===== src/rtl/jk_cmd_arbiter.sv =====
// Shared bank of NFF JK state bits; NREQ requesters post commands arbitrated round-robin.
// Latency: gnt registered one cycle after req is sampled in IDLE; q updates at the edge ending APPLY.
// Backpressure: requesters hold req/cmd/idx until gnt; one command per 2 cycles. Macro JKARB_FIXED_PRIO_EN selects fixed priority.
module jk_cmd_arbiter #(
  parameter int NREQ = 4,
  parameter int NFF  = 6,
  parameter int IDXW = 3
) (
  input  logic                 clk,
  input  logic                 reset,
  input  logic [NREQ-1:0]      req,
  input  logic [2*NREQ-1:0]    cmd,
  input  logic [IDXW*NREQ-1:0] idx,
  output logic [NREQ-1:0]      gnt,
  output logic                 busy,
  output logic                 err,
  output logic [NFF-1:0]       q,
  output logic [NFF-1:0]       qbar
);

  localparam int PW = (NREQ > 1) ? $clog2(NREQ) : 1;

  typedef enum logic {IDLE, APPLY} state_t;

  state_t          state, state_nxt;
  logic [PW-1:0]   win;
  logic            win_vld;
  logic [NREQ-1:0] win_oh;
  logic [1:0]      cmd_w;
  logic [IDXW-1:0] idx_w;
  logic [1:0]      cmd_l;
  logic [IDXW-1:0] idx_l;
  logic            idx_ok;
  logic [NFF-1:0]  q_nxt;

`ifdef JKARB_FIXED_PRIO_EN
  // Fixed priority: lowest-index active request wins (scan high to low, last hit kept).
  always_comb begin
    win     = '0;
    win_vld = 1'b0;
    for (int i = NREQ - 1; i >= 0; i--) begin
      if (req[i]) begin
        win     = PW'(i);
        win_vld = 1'b1;
      end
    end
  end
`else
  logic [PW-1:0] ptr;
  logic [PW-1:0] cand;

  // Round-robin search starting at ptr; first active request in circular order wins.
  always_comb begin
    win     = '0;
    win_vld = 1'b0;
    cand    = '0;
    for (int k = 0; k < NREQ; k++) begin
      cand = PW'((int'(ptr) + k) % NREQ);
      if (!win_vld && req[cand]) begin
        win     = cand;
        win_vld = 1'b1;
      end
    end
  end

  // Pointer moves just past the winner on each grant; untouched otherwise.
  always_ff @(posedge clk or negedge reset) begin
    if (!reset) begin
      ptr <= '0;
    end else if (state == IDLE && win_vld) begin
      ptr <= PW'((int'(win) + 1) % NREQ);
    end
  end
`endif

  // Decode winner into a one-hot grant and pick out its command and index fields.
  always_comb begin
    win_oh = '0;
    cmd_w  = '0;
    idx_w  = '0;
    for (int i = 0; i < NREQ; i++) begin
      if (win_vld && win == PW'(i)) begin
        win_oh[i] = 1'b1;
        cmd_w     = cmd[2*i +: 2];
        idx_w     = idx[IDXW*i +: IDXW];
      end
    end
  end

  // FSM state register.
  always_ff @(posedge clk or negedge reset) begin
    if (!reset) begin
      state <= IDLE;
    end else begin
      state <= state_nxt;
    end
  end

  // Next state: arbitrate only in IDLE; APPLY always lasts exactly one cycle.
  always_comb begin
    state_nxt = state;
    case (state)
      IDLE:    if (win_vld) state_nxt = APPLY;
      APPLY:   state_nxt = IDLE;
      default: state_nxt = IDLE;
    endcase
  end

  // JK update of the addressed bit; an out-of-range index matches no bit and leaves q alone.
  always_comb begin
    q_nxt = q;
    for (int i = 0; i < NFF; i++) begin
      if (idx_l == IDXW'(i)) begin
        case (cmd_l)
          2'b01:   q_nxt[i] = 1'b0;
          2'b10:   q_nxt[i] = 1'b1;
          2'b11:   q_nxt[i] = ~q[i];
          default: q_nxt[i] = q[i];
        endcase
      end
    end
  end

  // Grant pulse and command capture at the arbitration edge; bank update at the APPLY edge.
  always_ff @(posedge clk or negedge reset) begin
    if (!reset) begin
      gnt   <= '0;
      cmd_l <= '0;
      idx_l <= '0;
      q     <= '0;
    end else begin
      gnt <= '0;
      if (state == IDLE && win_vld) begin
        gnt   <= win_oh;
        cmd_l <= cmd_w;
        idx_l <= idx_w;
      end
      if (state == APPLY) begin
        q <= q_nxt;
      end
    end
  end

  assign idx_ok = (int'(idx_l) < NFF);
  assign busy   = (state == APPLY);
  assign err    = busy && !idx_ok;
  assign qbar   = ~q;

endmodule


===== config.mk =====
export PLATFORM = asap7
export DESIGN_NAME = jk_cmd_arbiter
export DESIGN_NICKNAME = d
export VERILOG_FILES = /design/src/rtl/jk_cmd_arbiter.sv
export SDC_FILE = /design/constraint.sdc
export NUM_CORES = 1
export LEC_CHECK = 0
export BUFFER_PORTS_ARGS = -buffer_cell BUFx2_ASAP7_75t_R
export CAP_MARGIN = 15
export CORE_MARGIN = 1.2
export CORE_UTILIZATION = 50
export CORNER = BC
export DETAILED_ROUTE_END_ITERATION = 10
export PLACE_DENSITY = 0.87
export SLEW_MARGIN = 20
export SYNTH_ARGS = -nofsm -noshare
export SYNTH_HDL_FRONTEND = slang
export SYNTH_SLANG_ARGS = --single-unit

===== constraint.sdc =====
# times in ps, capacitances in fF
create_clock -name clk -period 210 [get_ports clk]
set_clock_uncertainty 5 [all_clocks]
set_input_delay 63 -clock clk [delete_from_list [all_inputs] [get_ports clk]]
set_output_delay 63 -clock clk [all_outputs]
set_load 1 [all_outputs]

==> results of run 1 <==
[cells in the mapped netlist (2+ instances only)]
master / n / area, um2
INVx2: 3 / 0.175
OA211x2: 4 / 0.467
AOI22x1: 5 / 0.729
NOR2x1: 4 / 0.350
AOI21x1: 8 / 0.933
AND3x1: 4 / 0.350
OA21x2: 9 / 0.919
AND2x2: 7 / 0.612
AO21x1: 6 / 0.525
BUFx6f: 4 / 0.583
OA22x2: 2 / 0.292
AND2x4: 2 / 0.292
OR4x1: 3 / 0.306
BUFx3: 3 / 0.262
NAND2x1: 9 / 0.787
AOI221x1: 4 / 0.816
DFFASRHQNx1: 18 / 6.82
OR3x1: 9 / 0.787
INVx1: 21 / 0.919
AO221x1: 3 / 0.437
[worst paths after layout]
| check | from | endpoint | cells after the start |
|---|---|---|---|
| hold / removal | reset | q[2]$_DFFE_PN0P_ | 1 |
| setup reg to reg | ptr[0]$_DFFE_PN0P_ | idx_l[2]$_DFFE_PN0P_ | 5 |
| min in group clk | cmd[1] | cmd_l[1]$_DFFE_PN0P_ | 3 |
| setup / recovery | idx_l[1]$_DFFE_PN0P_ | err | 3 |
| hold reg to reg | q[5]$_DFFE_PN0P_ | q[5]$_DFFE_PN0P_ | 1 |
| max in group asynchronous | reset | idx_l[1]$_DFFE_PN0P_ | 1 |
[critical path: stages (launching register included)]
cell,delay [ps]
DFFASRHQNx1,57
OR3x1,25
INVx1,6
BUFx2,13
[final cells by class]
type | instances | area [um2] | share of cell area [%]
multi-input combinational | 85 | 9.56 | 40.4
sequential | 18 | 6.82 | 28.8
timing repair buffer | 48 | 3.63 | 15.3
tap | 44 | 1.28 | 5.42
inverter | 25 | 1.18 | 4.99
tie | 18 | 0.787 | 3.33
clock buffer | 4 | 0.394 | 1.66
[cell families after synthesis]
group | share of synthesized area (%)
AND/OR/NAND/NOR | 20.1
AO/OA/AOI/OAI | 31.2
flip-flops | 36.6
buffers and inverters | 11.9
other | 0.235
[state kept, by name, indices dropped and copies added (netlist names)]
name and cells:
cmd_l 2, q 6, ptr 2, idx_l 3, gnt 4, busy 1
[metrics by stage]
stage               area (um2)  util [%]
floorplan                 19.4         -
global placement          23.3      64.8
detailed placement        23.3      64.8
CTS                       23.7      65.9
global route              23.7      65.9
finish                    23.7      65.9
[power groups by stage]
| stage | clock, mW | sequential [mW] | combinational (mW) |
|---|---|---|---|
| finish | 0.0810 | 0.280 | 0.424 |
| global route | 0.0864 | 0.285 | 0.447 |
| CTS | 0.0824 | 0.280 | 0.426 |
| detailed placement | 0 | 0.284 | 0.425 |
| global placement | 0 | 0.281 | 0.417 |
| floorplan | 0 | 0.264 | 0.348 |
[per-layer routing]
metal / global-route usage, % / wire length (um) / up-vias
M6: 0 / 0 / 0
M1: - / - / 575
M4: 2.25 / 40 / 24
M3: 15.1 / 194 / 107
M7: 0 / 0 / -
M2: 13.2 / 121 / 774
M5: 2.72 / 26 / 0
==> impl_metrics.env, run 1 <==
export IMPL_status="completed"
export IMPL_core_area_um2=35.9
export IMPL_grt_max_degree=19
export IMPL_die_area_um2=72.4
export IMPL_clk_latency_ps=33
export IMPL_syn_area_um2=18.6
export IMPL_p_leak_nw=10.9
export IMPL_regToRegSetupSlack_ps=14
export IMPL_clock_path_buffers=2
export IMPL_grt_pass1_vias=1453
export IMPL_cts_tree="done"
export IMPL_fmax_mhz=4940
export IMPL_p_comb_share_pct=54.0
export IMPL_wl_per_cell_um=1.58
export IMPL_cts_sinks=18
export IMPL_drtIter0Drc=14
export IMPL_synthArstFlopShare_pct=100
export IMPL_layout_common_cells="BUFx2, INVx1, DFFASRHQNx1, TIEHIx1"
export IMPL_nNetsFinal=225
export IMPL_wl_um=382
export IMPL_finalCritPeriodShare_pct=96.3
export IMPL_dp_hpwl_um=327
export IMPL_htreeDepth=1
export IMPL_internal_power_mw=0.466
export IMPL_start_util_pct=51.9
export IMPL_drv_cap=0
export IMPL_ir_drop_mv=9.08
export IMPL_required_ps=142
export IMPL_route_detailed_drc=0
export IMPL_antenna_cells=0
export IMPL_synth_flop_cell="DFFASRHQNx1"
export IMPL_ctsHoldBuffers=0
export IMPL_n_fill_cell=187
export IMPL_yosysWarnings=1
export IMPL_p_seq_share_pct=35.7
export IMPL_seq_area_frac_synth_pct=36.6
export IMPL_min_path_type="primary input to asynchronous set/reset pin"
export IMPL_setup_viol=0
export IMPL_worst_slew_pin_slew_ps=58.9
export IMPL_ios=44
export IMPL_numPortBuffers=43
export IMPL_critPathMaxFanout=5
export IMPL_postCtsSetupBuffers=0
export IMPL_row_count=22
export IMPL_finalSetupTns_ps=0
export IMPL_routabilityCongestion=0.509
export IMPL_cts_buffers=3
export IMPL_ant_nets=0
export IMPL_p_per_area_nw_per_um2=33200
export IMPL_avgSynthCellArea_um2=0.135
export IMPL_setup_worst_path_class="register to primary output"
export IMPL_critPathCaptureType="primary output"
export IMPL_swShare_pct=40.6
export IMPL_drv_slew=0
export IMPL_rsz0062_at_grt="no"
export IMPL_hold_viol_final=0
export IMPL_clk_transition_reported_paths_ps=23
export IMPL_layout_drive_gt1_share_pct=41.9
export IMPL_arrival_ps=134
export IMPL_viasPerCell=6.12
export IMPL_dr_pass1_iters=2
export IMPL_post_layout_nonfiller_instances=242
export IMPL_cts_resized=0
export IMPL_clk_root_buffer_cell="BUFx2"
export IMPL_area_delta_synth_final_pct=26.9
export IMPL_grt_pass1_wl_um=635
export IMPL_layout_commonest_cell="BUFx2"
export IMPL_p_total_mw=0.785
export IMPL_max_slew_margin_pct=81.6
export IMPL_grt_use_total_pct=6.86
export IMPL_switchingPower_mw=0.319
export IMPL_synth_ff_latch_count=18
export IMPL_synth_cell_type_count=30
export IMPL_grt_overflow_total=0
export IMPL_synthCells=138
export IMPL_holdWs_ps=28.6
export IMPL_start_kind="register"
export IMPL_fin_ws_ps=7.68
export IMPL_dpl_cell_count=238
export IMPL_via_count=1480
export IMPL_place_ws_ps=9.62
export IMPL_power_frac_clock_pct=10.3
export IMPL_die_y_um=8.51
export IMPL_post_route_min_period_ps=202
export IMPL_floorplan_die_width_um=8.51
Note: power is estimated with default switching activity, not from simulation.
==> run 2: changes to the inputs <==
--- a/config.mk
+++ b/config.mk
@@ -5,13 +5,13 @@
 export SDC_FILE = /design/constraint.sdc
 export NUM_CORES = 1
 export LEC_CHECK = 0
-export BUFFER_PORTS_ARGS = -buffer_cell BUFx2_ASAP7_75t_R
+export BUFFER_PORTS_ARGS = -buffer_cell BUFx3_ASAP7_75t_R
 export CAP_MARGIN = 15
 export CORE_MARGIN = 1.2
-export CORE_UTILIZATION = 50
+export CORE_UTILIZATION = 52
 export CORNER = BC
 export DETAILED_ROUTE_END_ITERATION = 10
-export PLACE_DENSITY = 0.87
+export PLACE_DENSITY = 0.9
 export SLEW_MARGIN = 20
 export SYNTH_ARGS = -nofsm -noshare
 export SYNTH_HDL_FRONTEND = slang
==> impl_metrics.env, run 2 (synthesis gave the netlist of run 1 again) <==
export IMPL_p_leak_nw=11.9
export IMPL_clock_path_buffers=2
export IMPL_setup_viol=0
export IMPL_numPortBuffers=43
export IMPL_dpl_cell_count=236
export IMPL_worst_path_largest_cell_delay_ps=56
export IMPL_critPathCaptureType="primary output"
export IMPL_grt_pass1_wl_um=606
export IMPL_p_seq_share_pct=34.1
export IMPL_start_kind="register"
export IMPL_p_per_area_nw_per_um2=33300
export IMPL_route_detailed_drc=0
export IMPL_cts_tree="done"
export IMPL_arrival_ps=135
export IMPL_critPathMaxFanout=5
export IMPL_grt_max_degree=19
export IMPL_post_route_min_period_ps=203
export IMPL_routabilityCongestion=0.504
export IMPL_cts_resized=0
export IMPL_p_total_mw=0.807
export IMPL_ir_drop_mv=7.32
export IMPL_top_register="q"
export IMPL_drtIter0Drc=14
export IMPL_p_comb_share_pct=56.1
export IMPL_cp_slowest_cell="DFFASRHQNx1"
export IMPL_ios=44
export IMPL_m2_length_um=117
export IMPL_post_layout_nonfiller_instances=240
export IMPL_wl_per_cell_um=1.50
export IMPL_critPathTopFamily="flip-flops"
export IMPL_wl_um=360
export IMPL_grt_overflow_total=0
export IMPL_max_slew_margin_pct=82.3
export IMPL_viasPerCell=5.95
export IMPL_status="completed"
export IMPL_route_m3_wl_um=181
export IMPL_die_y_um=8.39
export IMPL_top_regs="q (6), gnt (4), idx_l (3)"
export IMPL_worst_slew_pin_slew_ps=56.5
export IMPL_grt_use_total_pct=6.73
export IMPL_via_count=1428
export IMPL_multi_input_area_um2=9.56
export IMPL_setup_worst_path_class="register to primary output"
export IMPL_ctsHoldBuffers=0
export IMPL_fmax_mhz=4930
export IMPL_ant_nets=0
export IMPL_start_util_pct=55.4
export IMPL_dp_hpwl_um=320
export IMPL_switchingPower_mw=0.317
export IMPL_ff_latch_area_um2=6.82
export IMPL_clk_root_buffer_cell="BUFx2"
export IMPL_min_path_type="primary input to asynchronous set/reset pin"
export IMPL_layout_drive_gt1_share_pct=41.9
export IMPL_area_delta_synth_final_pct=29.9
export IMPL_cts_sinks=18
export IMPL_clk_transition_reported_paths_ps=23
export IMPL_nNetsFinal=225
export IMPL_grt_pass1_vias=1383
export IMPL_htreeDepth=1
export IMPL_swShare_pct=39.3
export IMPL_drv_cap=0
export IMPL_cts_buffers=3
export IMPL_antenna_cells=0
export IMPL_core_area_um2=33.7
export IMPL_n_fill_cell=193
export IMPL_clk_latency_ps=33
export IMPL_holdWs_ps=22.8
export IMPL_finalSetupTns_ps=0
export IMPL_layout_commonest_cell="BUFx3"
export IMPL_hold_viol_final=0
export IMPL_finalCritPeriodShare_pct=96.6
export IMPL_required_ps=142
export IMPL_row_count=21
export IMPL_layout_common_cells="BUFx3, INVx1, DFFASRHQNx1, TIEHIx1"
export IMPL_power_frac_clock_pct=9.9
export IMPL_post_dp_cell_area_um2=23.8
export IMPL_floorplan_die_width_um=8.39
export IMPL_largest_reg_flops=6
export IMPL_dr_pass1_iters=4
export IMPL_path_cells="OR3x1, INVx1, BUFx3"
export IMPL_design_area_um2=24.2
export IMPL_internal_power_mw=0.490
export IMPL_drv_slew=0
export IMPL_m4WireLength_um=46
export IMPL_postCtsSetupBuffers=0
export IMPL_die_area_um2=70.4
export IMPL_cp_num_buf_inv=2
export IMPL_rsz0062_at_grt="no"
==> run 2: changes by cell type in the layout (fill, tap and decap cells not counted) <==
cell / before / now
BUFx3: 4 / 47
BUFx2: 46 / 3
==> run 2: metal layers <==
layer  GRT usage (%)  part of all wire, %  up-vias
M3              13.8                   50       94
M2              13.5                   33      745
M6                 0                    0        0
M5              3.17                  3.9        0
M1                 -                    -      575
M7                 0                    0        -
M4              2.62                   13       14
==> run 2: cell type report <==
type	instances	share of cell area, %
Multi-Input combinational cell	85	39.5
Tie cell	18	3.25
Timing Repair Buffer	48	17.6
Inverter	25	4.87
Sequential cell	18	28.2
Clock buffer	4	1.62
Tap cell	42	5.05
==> run 2: worst paths after layout <==
| kind | start | endpoint | slack (ps) | cells after the start |
|---|---|---|---|---|
| setup / recovery | idx_l[1]$_DFFE_PN0P_ | err | 7 | 3 |
| hold / removal | reset | q[4]$_DFFE_PN0P_ | 23 | 1 |
| setup reg to reg | ptr[0]$_DFFE_PN0P_ | idx_l[2]$_DFFE_PN0P_ | 15 | 5 |
| hold reg to reg | q[4]$_DFFE_PN0P_ | q[4]$_DFFE_PN0P_ | 40 | 1 |
| max in group asynchronous | reset | gnt[3]$_DFF_PN0_ | 165 | 1 |
| min in group clk | idx[0] | idx_l[0]$_DFFE_PN0P_ | 37 | 3 |
==> run 2: power groups by stage <==
stage / clock network (mW) / registers, mW / logic [mW]
global placement: 0 / 0.277 / 0.446
floorplan: 0 / 0.264 / 0.348
detailed placement: 0 / 0.280 / 0.455
global route: 0.0838 / 0.281 / 0.476
CTS: 0.0804 / 0.276 / 0.455
finish: 0.0796 / 0.275 / 0.452
==> run 2: stage by stage <==
step / setup WS [ps] / utilization, %
floorplan: 19.6 / -
global placement: 17.6 / 70.8
detailed placement: 15.1 / 70.8
CTS: 5.78 / 71.9
global route: 0.691 / 71.9
finish: 7.12 / 71.9
==> run 2: worst reg2reg max path, stage delays in order (launching register included) <==
cell         delay [ps]
DFFASRHQNx1          65
INVx1                30
AND3x1               26
OA31x2               23
OA211x2              18
OA22x2               16
